File: src/rtl/mem_arbiter.sv
// mem_arbiter: round-robin share of one memory channel, one transaction in flight at a time.
// Optional watchdog with sticky timeout_err when MEM_ARB_WATCHDOG_EN is defined.
module mem_arbiter #(
    parameter int NUM_CONSUMERS = 4,
    parameter int ADDR_BITS = 8,
    parameter int DATA_BITS = 8
`ifdef MEM_ARB_WATCHDOG_EN
    ,
    parameter int TIMEOUT_CYCLES = 255
`endif
) (
    input  logic                                    clk,
    input  logic                                    reset,
    input  logic [NUM_CONSUMERS-1:0]                consumer_read_valid,
    input  logic [NUM_CONSUMERS-1:0][ADDR_BITS-1:0] consumer_read_address,
    output logic [NUM_CONSUMERS-1:0]                consumer_read_ready,
    output logic [NUM_CONSUMERS-1:0][DATA_BITS-1:0] consumer_read_data,
    input  logic [NUM_CONSUMERS-1:0]                consumer_write_valid,
    input  logic [NUM_CONSUMERS-1:0][ADDR_BITS-1:0] consumer_write_address,
    input  logic [NUM_CONSUMERS-1:0][DATA_BITS-1:0] consumer_write_data,
    output logic [NUM_CONSUMERS-1:0]                consumer_write_ready,
    output logic                                    mem_read_valid,
    output logic [ADDR_BITS-1:0]                    mem_read_address,
    input  logic                                    mem_read_ready,
    input  logic [DATA_BITS-1:0]                    mem_read_data,
    output logic                                    mem_write_valid,
    output logic [ADDR_BITS-1:0]                    mem_write_address,
    output logic [DATA_BITS-1:0]                    mem_write_data,
    input  logic                                    mem_write_ready
`ifdef MEM_ARB_WATCHDOG_EN
    ,
    output logic                                    timeout_err
`endif
);
    localparam int PTR_W = $clog2(NUM_CONSUMERS);
    localparam logic [1:0] IDLE = 2'd0, READ_WAIT = 2'd1, WRITE_WAIT = 2'd2, RELAY = 2'd3;

    logic [1:0] state;
    logic [PTR_W-1:0] rr_ptr, owner, grant_idx;
    logic grant_found, is_write, relay_done, wd_fire;
    logic [NUM_CONSUMERS-1:0] req;

    function automatic logic [PTR_W-1:0] wrap(input int v);
        return PTR_W'(v % NUM_CONSUMERS);
    endfunction

    assign req = consumer_read_valid | consumer_write_valid;
    assign relay_done = is_write ? !consumer_write_valid[owner] : !consumer_read_valid[owner];

    // First requester at or after rr_ptr wins.
    always_comb begin
        grant_found = 1'b0;
        grant_idx = '0;
        for (int k = 0; k < NUM_CONSUMERS; k++)
            if (!grant_found && req[wrap(int'(rr_ptr) + k)]) begin
                grant_found = 1'b1;
                grant_idx = wrap(int'(rr_ptr) + k);
            end
    end

`ifdef MEM_ARB_WATCHDOG_EN
    localparam int WD_W = ($clog2(TIMEOUT_CYCLES + 1) > 8) ? $clog2(TIMEOUT_CYCLES + 1) : 8;
    logic [WD_W-1:0] wd_cnt;

    // A genuine memory response on the final cycle takes precedence over the timeout.
    assign wd_fire = wd_cnt == WD_W'(TIMEOUT_CYCLES - 1) &&
                     ((state == READ_WAIT && !mem_read_ready) || (state == WRITE_WAIT && !mem_write_ready));

    always_ff @(posedge clk or posedge reset) begin
        if (reset) begin
            wd_cnt <= '0;
            timeout_err <= 1'b0;
        end else begin
            wd_cnt <= (state == READ_WAIT || state == WRITE_WAIT) ? wd_cnt + 1'b1 : '0;
            if (wd_fire)
                timeout_err <= 1'b1;
        end
    end
`else
    assign wd_fire = 1'b0;
`endif

    always_ff @(posedge clk or posedge reset) begin
        if (reset) begin
            state <= IDLE;
            rr_ptr <= '0;
            owner <= '0;
            is_write <= 1'b0;
            mem_read_valid <= 1'b0;
            mem_read_address <= '0;
            mem_write_valid <= 1'b0;
            mem_write_address <= '0;
            mem_write_data <= '0;
            consumer_read_ready <= '0;
            consumer_write_ready <= '0;
            consumer_read_data <= '0;
        end else begin
            case (state)
                IDLE: if (grant_found) begin
                    owner <= grant_idx;
                    rr_ptr <= wrap(int'(grant_idx) + 1);
                    is_write <= !consumer_read_valid[grant_idx];
                    if (consumer_read_valid[grant_idx]) begin
                        mem_read_valid <= 1'b1;
                        mem_read_address <= consumer_read_address[grant_idx];
                        state <= READ_WAIT;
                    end else begin
                        mem_write_valid <= 1'b1;
                        mem_write_address <= consumer_write_address[grant_idx];
                        mem_write_data <= consumer_write_data[grant_idx];
                        state <= WRITE_WAIT;
                    end
                end
                READ_WAIT: if (mem_read_ready || wd_fire) begin
                    mem_read_valid <= 1'b0;
                    consumer_read_data[owner] <= wd_fire ? '0 : mem_read_data;
                    consumer_read_ready[owner] <= 1'b1;
                    state <= RELAY;
                end
                WRITE_WAIT: if (mem_write_ready || wd_fire) begin
                    mem_write_valid <= 1'b0;
                    consumer_write_ready[owner] <= 1'b1;
                    state <= RELAY;
                end
                default: if (relay_done) begin
                    consumer_read_ready <= '0;
                    consumer_write_ready <= '0;
                    state <= IDLE;
                end
            endcase
        end
    end
endmodule

File: config.mk
export PLATFORM = ihp-sg13g2
export DESIGN_NAME = mem_arbiter
export DESIGN_NICKNAME = d
export VERILOG_FILES = /design/src/rtl/mem_arbiter.sv
export SDC_FILE = /design/constraint.sdc
export NUM_CORES = 1
export LEC_CHECK = 0
export BUFFER_PORTS_ARGS = -buffer_cell sg13g2_buf_2
export CAP_MARGIN = 0
export CORE_MARGIN = 20
export CORE_UTILIZATION = 44
export CTS_CLUSTER_DIAMETER = 100
export DETAILED_ROUTE_END_ITERATION = 16
export PLACE_DENSITY = 0.85
export SETUP_SLACK_MARGIN = 0.4
export SLEW_MARGIN = 20
export SYNTH_ARGS = -nofsm -noshare
export SYNTH_HDL_FRONTEND = slang
export SYNTH_SLANG_ARGS = --single-unit
File: constraint.sdc
create_clock -name clk -period 1.5 [get_ports clk]
set_clock_uncertainty 0.05 [all_clocks]
set_input_delay 0.075 -clock clk [delete_from_list [all_inputs] [get_ports clk]]
set_output_delay 0.075 -clock clk [all_outputs]
set_load 0.005 [all_outputs]
Yosys cells after proc, flatten, opt, wreduce, memory -nomap -nowiden
Index checks and enable logic that the tools add are counted.
- output and inout port bits: 66
- word-level logic and storage cells: 119
- input port bits: 116
- register bits: 73
- $lt $le $gt $ge: 7
- eq/ne operators: 7
- reduce and logical (&&, ||, !) cells: 27
- mux-type cells: 53
- bitwise operators: 6
- add/subtract/negate cells: 4
- operator list (kind ; count):
    $bmux W8 S2 ; 3
    $bwmux W32 ; 1
    $mux W8 ; 4
    $mux W1 ; 19
    $lt A2 B3 Y1 const B ; 6
    $mux W2 ; 9
    $demux W8 S2 ; 1
    $pmux W4 S2 ; 2
    $bmux W1 S2 ; 7
    $mux W4 ; 3
    $or A4 B4 Y4 ; 3
    $reduce_and A3 Y1 ; 4
    $reduce_and A4 Y1 ; 3
    $ne A2 B2 Y1 const B ; 5
    $reduce_bool A2 Y1 ; 4
    $logic_not A1 Y1 ; 6
    $pmux W2 S3 ; 1
    $add A2 B1 Y2 const B ; 2
    $add A2 B2 Y2 const B ; 2
    $logic_and A1 B1 Y1 ; 4
    $pmux W1 S2 ; 2
    $reduce_and A2 Y1 ; 2
    $reduce_bool A4 Y1 ; 1
    $reduce_or A2 Y1 ; 2
    other kinds (6) ; 8

Longest topological paths before layout
Gate-level depths: netlist of the first run.
- word-level depth: 18
- gate-level depth with buffers: 9
- mapped depth without buffers: 6

Worst setup path before layout of the first run
No wires, ideal clock.
- path type: register to register
- start: register rr_ptr[1]
- end: register mem_write_address[7]
- path slack: 0.056 ns
- buffers on the path: 3
- arrival: 1.272 ns
- cell stages (with the launch flop): 10
- cells stage by stage: dfrbpq_1 > buf_8 > nor3_2 > a21oi_2 > a221oi_1 > nor4_1 > o21ai_1 > buf_4 > buf_16 > mux2_1
- cells in the longest elaborated chain, start to end: 16
- elaborated cells between the ends (all ways): 31
- ends and longest elaborated chain (item ; line ; source):
    start, declared ; 39 ; logic [PTR_W-1:0] rr_ptr, owner, grant_idx;
    start signal, assigned ; 101 ; rr_ptr <= wrap(int'(grant_idx) + 1);
    branches (longest 16 deep; another with $add A2 B1 Y2) ; n/a ;
    end signal, assigned ; 109 ; mem_write_address <= consumer_write_address[grant_idx];
    end, declared ; 27 ; output logic [ADDR_BITS-1:0] mem_write_address,
Several ways; the timed one is not identified. The select of a mux whose other input is x is not followed.
A chain may end at the register's enable or synchronous reset.

Worst setup path after layout of the first run
- start: register rr_ptr[1]
- end: register mem_read_address[4]
- cells in the longest elaborated chain, start to end: 15
- elaborated cells between the ends (all ways): 30
- ends and longest elaborated chain (item ; line ; source):
    branches (longest 15 deep; another with $add A2 B1 Y2) ; n/a ;
    end signal, assigned ; 105 ; mem_read_address <= consumer_read_address[grant_idx];
    end, declared ; 23 ; output logic [ADDR_BITS-1:0] mem_read_address,
Several ways; the timed one is not identified. The select of a mux whose other input is x is not followed.

==> results of run 1 <==
timing repair:
| item | 4_1_cts | 5_1_grt |
|---|---|---|
| setup endpoints to repair | 69 | 63 |
| setup buffers | 12 | 5 |
| hold buffers | 11 | 0 |
| pin swaps | 9 | 7 |
| resized for setup | 18 | 17 |
| hold endpoints to repair | 40 | 0 |
power groups by stage:
stage	Combinational, uW	Clock [uW]	Sequential [uW]
2_1_floorplan	1970	0	4170
3_3_place_gp	3010	0	4240
3_5_place_dp	3090	0	4280
4_1_cts	3250	1350	4260
5_1_grt	3570	1430	4340
6_report	3340	1330	4260
cell type report:
class	instances	area [sq um]
Timing Repair Buffer	248	2540
Sequential cell	73	3580
Multi-Input combinational cell	172	2900
Inverter	9	52.6
Clock inverter	7	38.1
Clock buffer	17	392
Fill cell	641	4900
sequential cells by signal, summed over array words and instances, names as in the netlist:
| signal | count |
|---|---|
| consumer_write_ready | 4 |
| owner | 2 |
| mem_write_valid | 1 |
| state | 2 |
| consumer_read_data | 32 |
| consumer_read_ready | 4 |
| mem_read_address | 8 |
| is_write | 1 |
| rr_ptr | 2 |
| mem_read_valid | 1 |
| mem_write_data | 8 |
| mem_write_address | 8 |
logic make-up after synthesis:
kind of cell	synth area share, %
muxes	30.6
DFF	53.6
and+or+nand+nor	7.62
AOI/OAI and AO/OA	4.27
buffers and inverters	3.62
xor gates and xnor gates	0.218
through the flow:
step	hold WS, ns	area [sq um]	worst slack, ns
after global placement	0.222	8570	0.0790
after global routing	0.0111	9500	0.0362
after floorplan	0.154	6720	0.0689
after CTS	0.0232	9400	0.124
final	0.0351	9500	0.0982
after detailed placement	0.237	8570	0.0206
layout by cell type (no fill, tap or decap), drive strengths merged:
cell	synthesis	final
nor4	1	1
dlygate4sd3	0	11
nand3	1	1
mux2	58	58
nor2b	9	9
nand2	6	6
dfrbpq	73	73
or2	3	3
buf	16	254
nor2	24	24
nand3b	2	2
a21oi	15	15
and4	1	1
xnor2	1	1
a221oi	1	1
o21ai	13	13
mux4	26	26
a22oi	1	1
nor3	2	2
nand2b	2	2
inv	9	16
nand4	2	2
and3	3	3
or4	1	1
tightest hold or removal path, cell delays in order:
cell and delay, ns:
buf_2 0.05, mux4_1 0.15, mux2_1 0.08
metal layers:
layer	GRT usage, %	wire [um]	vias to the layer above
Metal5	0	0	-
Metal4	0.121	333	0
Metal3	15.1	8430	64
Metal2	20.2	8480	1445
Metal1	-	-	1594
worst paths after layout:
path | start | end | slack (ns)
min in group asynchronous | reset | consumer_read_data[20] | 0.34
min reg2reg | mem_read_valid | mem_read_valid | 0.24
min | consumer_read_address[19] | mem_read_address[3] | 0.04
max in group asynchronous | reset | consumer_read_data[19] | 0.55
max reg2reg | rr_ptr[1] | mem_read_address[4] | 0.1
max | rr_ptr[1] | mem_read_address[4] | 0.1
==> metrics.md, run 1 <==
| Metric | Value |
|---|---|
| #FFs+latches synth | 73 |
| Max_cap viols | 0 |
| DRC Markers | 0 |
| CP Buf/Inv Count | 3 |
| Slew Limit Fails | 0 |
| # clock sinks | 73 |
| Final setup vio count | 0 |
| Max_slew headroom | approximately nine tenths |
| Synth Instances | between 200 and 300 |
| Count leader, synth | dfrbpq_1 |
| Area Overhead vs Synth | 42.4% |
| Measured slew at the worst slew-check pin | between 0.2 and 0.25 ns |
| HPWL Detailed | 13.8 mm |
| Hold path depth | 3 |
| CP Max Fanout | 8 |
| CP Depth | 9 |
| Worst vdd ir | about 0.011 V |
| Fin. Hold Viols | 0 |
| Port Buffers | ~180 |
| GRT overflow | 0 |
| Via count | between 3000 and 4000 |
| Period utilisation layout | 93.5% |
| Gr usage total | a little under 9% |
| Mean Syn Cell Area | approximately 25 sq um |
| ANT cells | 0 |
| Std cell rows | 31 |
| Failing checks | max-fanout violations |
| Top cells by area, synth | dfrbpq_1 (54%), mux2_1 (16%), mux4_1 (15%) |
| First-pass GRT wire length | 25.5 mm |
| Share of the synthesized area in the top cell type | approximately 54% |
| Tmin final | between 1 and 1.5 ns |
| Final #Nets | about 640 |
| Data required time of the worst path | between 1.5 and 2 ns |
| Largest net degree at the start of global routing | 17 |
| I/O pin count | ~180 |
| Initial antenna violation count | 0 |
| Total power | roughly 9000 uW |
| Number of CTS-inserted buffers | 17 |
| Avg WL per Cell | about 33 um |
| Cell family with most CP delay | simple AND/OR/NAND/NOR gates |
| Final WL | ~17 mm |
| Pre-Repair DR Iteration Count | 4 |
| Max incr delay on CP | about 0.21 ns |
| Final Non-Filler Cells | ~530 |
| Via density | around 6 |
| Clock power share | ~15% |
| DP Cell Count | around 470 |
| Die Span Y | about 160 um |
| Netlist Area Pre-Place | roughly 6700 sq um |
| Core area | 14400 sq um |
| Clk buf depth | 2 |
| Sequential share of power | roughly 48% |
| Finished Core Util | between 60% and 70% |
| Worst skew pair latency | about 0.33 ns |
| Chip width | 163 um |
| Critical Path Sink Type | flop |
| Gpl congestion | about 0.64 |
| Run status | finished, violations left |
| Initial core utilization | between 40% and 50% |
| Max Clk Rate | slightly above 700 MHz |
| Reg clk slew, reported paths | around 0.03 ns |
| Leading area contributor after synthesis | dfrbpq_1 |
| Max stage delay cell, worst path | dfrbpq_2 |
| Internal | 6840 uW |
| Comb power frac | 37.4% |
| CP arrival | roughly 1.6 ns |
| Post-Route Setup TNS | 0 ns |
| Final ANT Viol Nets | 0 |
| Post-synthesis net count | between 300 and 400 |
| Synth cell count leaders | dfrbpq_1 (73), mux2_1 (58), mux4_1 (26) |
| Vias in the first global route | between 3000 and 4000 |
| Pwr dens | roughly 940 nW/um^2 |
| Critical path type | flop to flop |
| Share of cells above drive strength 1 | 46.8% |
| CP Launch Type | flop |
| Reg2Reg Depth | 9 |
| CP Cell Sequence | nor3_2 > a21oi_2 > a221oi_1 > buf_2 > buf_2 > or4_1 > and3_2 > buf_8 > mux2_1 |
| Starting DRT DRC Count | approximately 150 |
| Most frequent CP cell | buf_2 |
| HP Class | input pin to flop |
| P_sw | ~2100 uW |
| Yosys warnings | 1 |
| RSZ-0062 raised after global routing | true |
| Post-synthesis sequential area ratio | 53.6% |
| CTS tree | built |
| Leakage | around 0.40 uW |
| Sw Ratio | 23.5% |
| H-tree levels | 4 |
| N_taps | 0 |
| Die footprint | 26600 sq um |
| Predominant post-synthesis flop cell | dfrbpq_1 |
| Root Buffer | buf_4 |
| Synth unique cells | 30 |
| Max-fanout violation count | 1 |
No activity file was read; power rests on OpenSTA's default activity.
==> run 2: changes to the inputs <==
--- a/config.mk
+++ b/config.mk
@@ -5,13 +5,14 @@
 export SDC_FILE = /design/constraint.sdc
 export NUM_CORES = 1
 export LEC_CHECK = 0
+export ABC_AREA = 1
 export BUFFER_PORTS_ARGS = -buffer_cell sg13g2_buf_2
 export CAP_MARGIN = 0
 export CORE_MARGIN = 20
-export CORE_UTILIZATION = 44
+export CORE_UTILIZATION = 47
 export CTS_CLUSTER_DIAMETER = 100
 export DETAILED_ROUTE_END_ITERATION = 16
-export PLACE_DENSITY = 0.85
+export PLACE_DENSITY = 0.86
 export SETUP_SLACK_MARGIN = 0.4
 export SLEW_MARGIN = 20
 export SYNTH_ARGS = -nofsm -noshare
==> metrics.md, run 2 <==
| Metric | Value |
|---|---|
| Critical Path Sink Type | flop |
| Measured slew at the worst slew-check pin | around 0.27 ns |
| Die footprint | between 20000 and 30000 sq um |
| Synth Instances | 630 |
| Worst vdd ir | 0.0106 V |
| CP Launch Type | flop |
| Worst slack at placement | -0.184 ns |
| Leading area contributor after synthesis | dfrbpq_1 |
| Avg WL per Cell | 24.9 um |
| P_sw | 3940 uW |
| Comb power frac | 51.3% |
| Yosys warnings | 1 |
| GRT overflow | 0 |
| Synth cell count leaders | nand2_1 (157), nand3_1 (133), inv_1 (100) |
| DP Cell Count | 871 |
| CP Cell Sequence | nand2_1 > nand2_2 > nand2_2 > inv_1 > nand3_1 > nand2_2 > nand2_2 > buf_1 > buf_1 > buf_2 > buf_8 > nand2b_1 > nand3_1 > nand2_1 > nand3_1 > nand2_1 |
| Initial core utilization | about half |
| HPWL Detailed | roughly 17 mm |
| Initial antenna violation count | 0 |
| CTS tree | built |
| Max stage delay cell, worst path | dfrbpq_2 |
| Max Clk Rate | slightly below 600 MHz |
| Most frequent cells in the layout | buf_2 (205), nand3_1 (133), nand2_1 (127) |
| Count leader, synth | nand2_1 |
| Starting DRT DRC Count | approximately 360 |
| Tmin final | around 1.7 ns |
| Gpl congestion | ~0.63 |
| Critical path type | flop to flop |
| I/O pin count | roughly 180 |
| HP Class | input pin to flop |
| Max-fanout violation count | 1 |
| ANT cells | 0 |
| Pwr dens | between 1000 and 1500 nW/um^2 |
| Max_cap viols | 0 |
| RSZ-0062 raised after global routing | true |
| N_taps | 0 |
| Post-synthesis net count | about 750 |
| CP Buf/Inv Count | 5 |
| Leakage | 0.395 uW |
| Sequential share of power | 36.8% |
| Via count | between 5000 and 6000 |
| Gr usage total | approximately a tenth |
| Cell family with most CP delay | simple AND/OR/NAND/NOR gates |
| Area Overhead vs Synth | 42.2% |
| Run status | finished, violations left |
| Final WS setup | -0.200 ns |
| H-tree levels | 4 |
| Std cell rows | 33 |
| Most common cell after layout, fill and taps aside | buf_2 |
| Placed instance area | between 10000 and 15000 sq um |
| CP Max Fanout | 7 |
| Data required time of the worst path | roughly 1.7 ns |
| Clk buf depth | 2 |
| Vias in the first global route | between 5000 and 6000 |
| Most frequent CP cell | nand2_2 |
| Slew Limit Fails | 0 |
| Failing checks | max-fanout violations, negative setup slack |
| Multi-input logic area | ~3700 sq um |
| Final Non-Filler Cells | around 940 |
| Clock power share | between 10% and 20% |
| # fillers | around 770 |
| Final WL | between 20 and 25 mm |
| Top cells by area, synth | dfrbpq_1 (44%), nand3_1 (15%), nand2_1 (14%) |
| Netlist Area Pre-Place | approximately 8000 sq um |
| Reg clk slew, reported paths | roughly 0.040 ns |
| Share of the synthesized area in the top cell type | ~44% |
| Root Buffer | buf_4 |
| Max reg flops | 32 |
| Chip width | 171 um |
| Mean Syn Cell Area | 12.8 sq um |
| Internal | 7550 uW |
| # clock sinks | 73 |
| #FFs+latches synth | 73 |
| Final #Nets | between 1000 and 1500 |
| Pre-Repair DR Iteration Count | 4 |
| Number of CTS-inserted buffers | 17 |
| Synth unique cells | 22 |
| Predominant post-synthesis flop cell | dfrbpq_1 |
| Core area | 16300 sq um |
| Sw Ratio | 34.3% |
| Max_slew headroom | 89.2% |
| Final ANT Viol Nets | 0 |
| Final setup vio count | 29 |
| Worst skew pair latency | around 0.33 ns |
| Register Area | around 3600 sq um |
| Fin. Hold Viols | 0 |
| Max incr delay on CP | roughly 0.23 ns |
| Share of cells above drive strength 1 | between 30% and 40% |
| Finished Cell Area | 11500 sq um |
| Via density | 5.60 |
| Largest Register | consumer_read_data |
| Die Span Y | 171 um |
| Largest net degree at the start of global routing | 17 |
| Port Buffers | 181 |
| CP arrival | 1.86 ns |
| Post-synthesis sequential area ratio | approximately 44% |
| Period utilisation layout | 113% |
| DRC Markers | 0 |
| First-pass GRT wire length | 34.0 mm |
==> run 2: worst paths after layout <==
path                                           start                     to  slack [ns]  cells after the start
min in group asynchronous                      reset  consumer_read_data[6]        0.33                      3
min                        consumer_read_address[19]    mem_read_address[3]        0.03                      7
max reg2reg                                rr_ptr[0]      mem_write_data[0]       -0.20                     16
max                                        rr_ptr[0]      mem_write_data[0]       -0.20                     16
min reg2reg                      mem_read_address[3]    mem_read_address[3]        0.24                      2
max in group asynchronous                      reset  consumer_read_data[2]        0.51                      5
==> run 2: per-stage QoR <==
stage	utilization (%)	power [uW]	hold WS, ns	TNS (ns)
detailed placement	62.5	8920	0.230	-3.77
global placement	62.5	8800	0.226	-2.03
floorplan	-	7230	0.168	0
global route	70.4	12200	0.0177	-7.72
CTS	68.5	10900	0.0199	-0.630
finish	70.4	11500	0.0322	-4.32
==> run 2: cell type report <==
cell class,instances,share of cell area [%]
Inverter,101,4.89
Timing Repair Buffer,321,28.0
Clock inverter,7,0.333
Clock buffer,17,3.42
Multi-Input combinational cell,420,32.2
Sequential cell,73,31.2
==> run 2: per-layer routing <==
metal   GRT usage (%)  vias up  routed length (um)
Metal5              0        -                   0
Metal4          0.551        0                1370
Metal3           16.4      232                9980
Metal2           25.8     2368               12000
Metal1              -     2655                   -
==> run 2: logic make-up (layout without fill, tap and decap cells) <==
logic type | Yosys count | count (layout) | synth area share (%)
buffers and inverters | 137 | 446 | 11.8
DFF | 73 | 73 | 44.4
xor gates and xnor gates | 1 | 1 | 0.180
AOI/OAI and AO/OA | 54 | 54 | 6.30
and+or+nand+nor | 365 | 365 | 37.4
==> run 2: repair_timing <==
action,in CTS,in global routing
pin swaps,22,21
endpoints found under the setup margin,67,65
endpoints found under the hold margin,36,0
resized for setup,51,36
hold buffers,11,0
setup buffers,19,14
==> run 2: tightest hold or removal path: stages <==
cell and delay [ns]:
buf_2 0.06, inv_1 0.03, nand2_1 0.05, nand3_1 0.04, nand2_1 0.05, nand3_1 0.04, nand2_1 0.04
==> run 2: power by group through the flow <==
stage               combinational [uW]  clock (uW)  sequential, uW
floorplan                         3070           0            4160
global placement                  4600           0            4200
detailed placement                4700           0            4220
CTS                               5330        1370            4200
global route                      6450        1460            4280
finish                            5900        1370            4220
==> run 3: changes to the inputs <==
--- a/config.mk
+++ b/config.mk
@@ -6,7 +6,7 @@
 export NUM_CORES = 1
 export LEC_CHECK = 0
 export ABC_AREA = 1
-export BUFFER_PORTS_ARGS = -buffer_cell sg13g2_buf_2
+export BUFFER_PORTS_ARGS = -buffer_cell sg13g2_buf_4
 export CAP_MARGIN = 0
 export CORE_MARGIN = 20
 export CORE_UTILIZATION = 47
==> metrics.md, run 3 (synthesis gave the netlist of run 2 again) <==
| Metric | Value |
|---|---|
| Run status | finished, violations left |
| Failing checks | max-fanout violations, negative setup slack |
| N_taps | 0 |
| Worst skew pair latency | approximately 0.33 ns |
| Chip width | ~170 um |
| Via count | 5318 |
| Critical path type | flop to flop |
| Initial antenna violation count | 0 |
| I/O pin count | about 180 |
| Most frequent cells in the layout | buf_4 (192), nand3_1 (133), nand2_1 (128) |
| Port Buffers | between 150 and 200 |
| P_sw | around 4000 uW |
| Final setup vio count | 29 |
| Gpl congestion | 0.631 |
| Final WL | roughly 25 mm |
| Pre-Repair DR Iteration Count | 4 |
| Die Span Y | around 170 um |
| Largest Register | consumer_read_data |
| Leakage | around 0.37 uW |
| CP Max Fanout | 7 |
| First-pass GRT wire length | 36.8 mm |
| H-tree levels | 4 |
| Avg WL per Cell | around 27 um |
| Final Non-Filler Cells | about 930 |
| Vias in the first global route | 5303 |
| Max-fanout violation count | 1 |
| Std cell rows | 33 |
| CTS tree | built |
| Gr usage total | 11.3% |
| Period utilisation layout | 113% |
| Data required time of the worst path | 1.66 ns |
| Placed instance area | ~11000 sq um |
| Max Clk Rate | just under 600 MHz |
| HPWL Detailed | between 15 and 20 mm |
| DRC Markers | 0 |
| # clock sinks | 73 |
| Comb power frac | about 53% |
| Initial core utilization | about half |
| Via density | between 5 and 6 |
| Sequential share of power | a little over a third |
| Core area | approximately 16000 sq um |
| Clock power share | about 11% |
| RSZ-0062 raised after global routing | true |
| Flop-to-flop setup slack | -0.20 ns |
| CP arrival | 1.86 ns |
| Final ANT Viol Nets | 0 |
| Final WS setup | -0.199 ns |
| Pwr dens | approximately 970 nW/um^2 |
| Worst vdd ir | about 0.019 V |
| Finished Cell Area | 12400 sq um |
| Root Buffer | buf_4 |
| Fin. Hold Viols | 0 |
| Most common cell after layout, fill and taps aside | buf_4 |
| Max reg flops | 32 |
| Tmin final | between 1.5 and 2 ns |
| Finished Core Util | between 70% and 80% |
| Largest net degree at the start of global routing | 17 |
| Max_slew headroom | 88.3% |
| Measured slew at the worst slew-check pin | about 0.29 ns |
| Share of cells above drive strength 1 | between 30% and 40% |
| Sw Ratio | between 30% and 40% |
| Reg clk slew, reported paths | 0.04 ns |
| Slew Limit Fails | 0 |
| Internal | between 7000 and 8000 uW |
| Max_cap viols | 0 |
| Clk buf depth | 2 |
| ANT cells | 0 |
| Critical Path Sink Type | flop |
| HP Class | input pin to flop |
| Worst slack at placement | -0.192 ns |
| Number of CTS-inserted buffers | 17 |
| DP Cell Count | 870 |
| Area Overhead vs Synth | 53.5% |
| GRT overflow | 0 |
| CP Launch Type | flop |
| Post-Route Setup TNS | -5.30 ns |
| Starting DRT DRC Count | 303 |
| Die footprint | between 20000 and 30000 sq um |
| Final #Nets | approximately 1000 |
## run 3: cell types whose count changed in the layout (fill, tap and decap cells not counted), moves of 2 or more
cell / before / now
buf_1: 78 / 67
buf_2: 205 / 19
buf_4: 10 / 192
dfrbpq_1: 72 / 70
dfrbpq_2: 1 / 3
## run 3: power groups by stage
| stage | Clock [uW] | Sequential [uW] | Combinational, uW |
|---|---|---|---|
| after floorplan | 0 | 4160 | 3070 |
| after global placement | 0 | 4230 | 5300 |
| after detailed placement | 0 | 4260 | 5510 |
| after CTS | 1360 | 4250 | 5810 |
| after global routing | 1450 | 4350 | 6880 |
| final | 1370 | 4280 | 6330 |
## run 3: final timing paths
| path | start | to | cells after the start |
|---|---|---|---|
| setup / recovery | rr_ptr[0] | mem_write_address[4] | 15 |
| hold / removal | consumer_write_data[16] | mem_write_data[0] | 7 |
| setup reg to reg | rr_ptr[0] | mem_write_address[4] | 15 |
| hold reg to reg | mem_write_data[0] | mem_write_data[0] | 2 |
| max in group asynchronous | reset | consumer_read_ready[2] | 5 |
| min in group asynchronous | reset | mem_write_data[0] | 3 |
## run 3: layer usage
layer	up-vias	GRT usage, %	routed length, um
Metal4	2	0.331	1360
Metal3	234	17.2	10500
Metal5	-	0	1
Metal2	2453	29.0	12800
Metal1	2629	-	-
## run 3: metrics by stage
stage          hold WS [ns]  total power, uW
2_1_floorplan         0.168             7230
5_1_grt              0.0368            12700
4_1_cts              0.0177            11400
3_3_place_gp          0.230             9530
6_report             0.0273            12000
3_5_place_dp          0.234             9770
## run 3: critical path: stages (launching register included)
cell	delay, ns
dfrbpq_2	0.24
xnor2_1	0.17
nand2b_1	0.12
nand2_2	0.09
nor2_2	0.07
nor2b_2	0.04
nand2_2	0.06
nand2_2	0.12
buf_2	0.12
nand2_2	0.03
nand3_1	0.09
nand3_1	0.08
buf_4	0.12
buf_4	0.10
nand2_1	0.05
nand2_1	0.04
## run 3: area by class of cell
| class | instances | area [sq um] |
|---|---|---|
| clock buffers | 17 | 392 |
| clock inverters | 7 | 38.1 |
| fillers | 648 | 3920 |
| inverters | 101 | 564 |
| multi-input cells | 420 | 3690 |
| flip-flops and latches | 73 | 3580 |
| repair buffers | 307 | 4100 |
## run 3: timing repair
action | CTS | global route
endpoints found under the setup margin | 66 | 71
gates resized for setup | 30 | 35
hold buffers | 11 | 0
pin swaps | 10 | 18
setup buffers | 10 | 10
endpoints found under the hold margin | 37 | 0
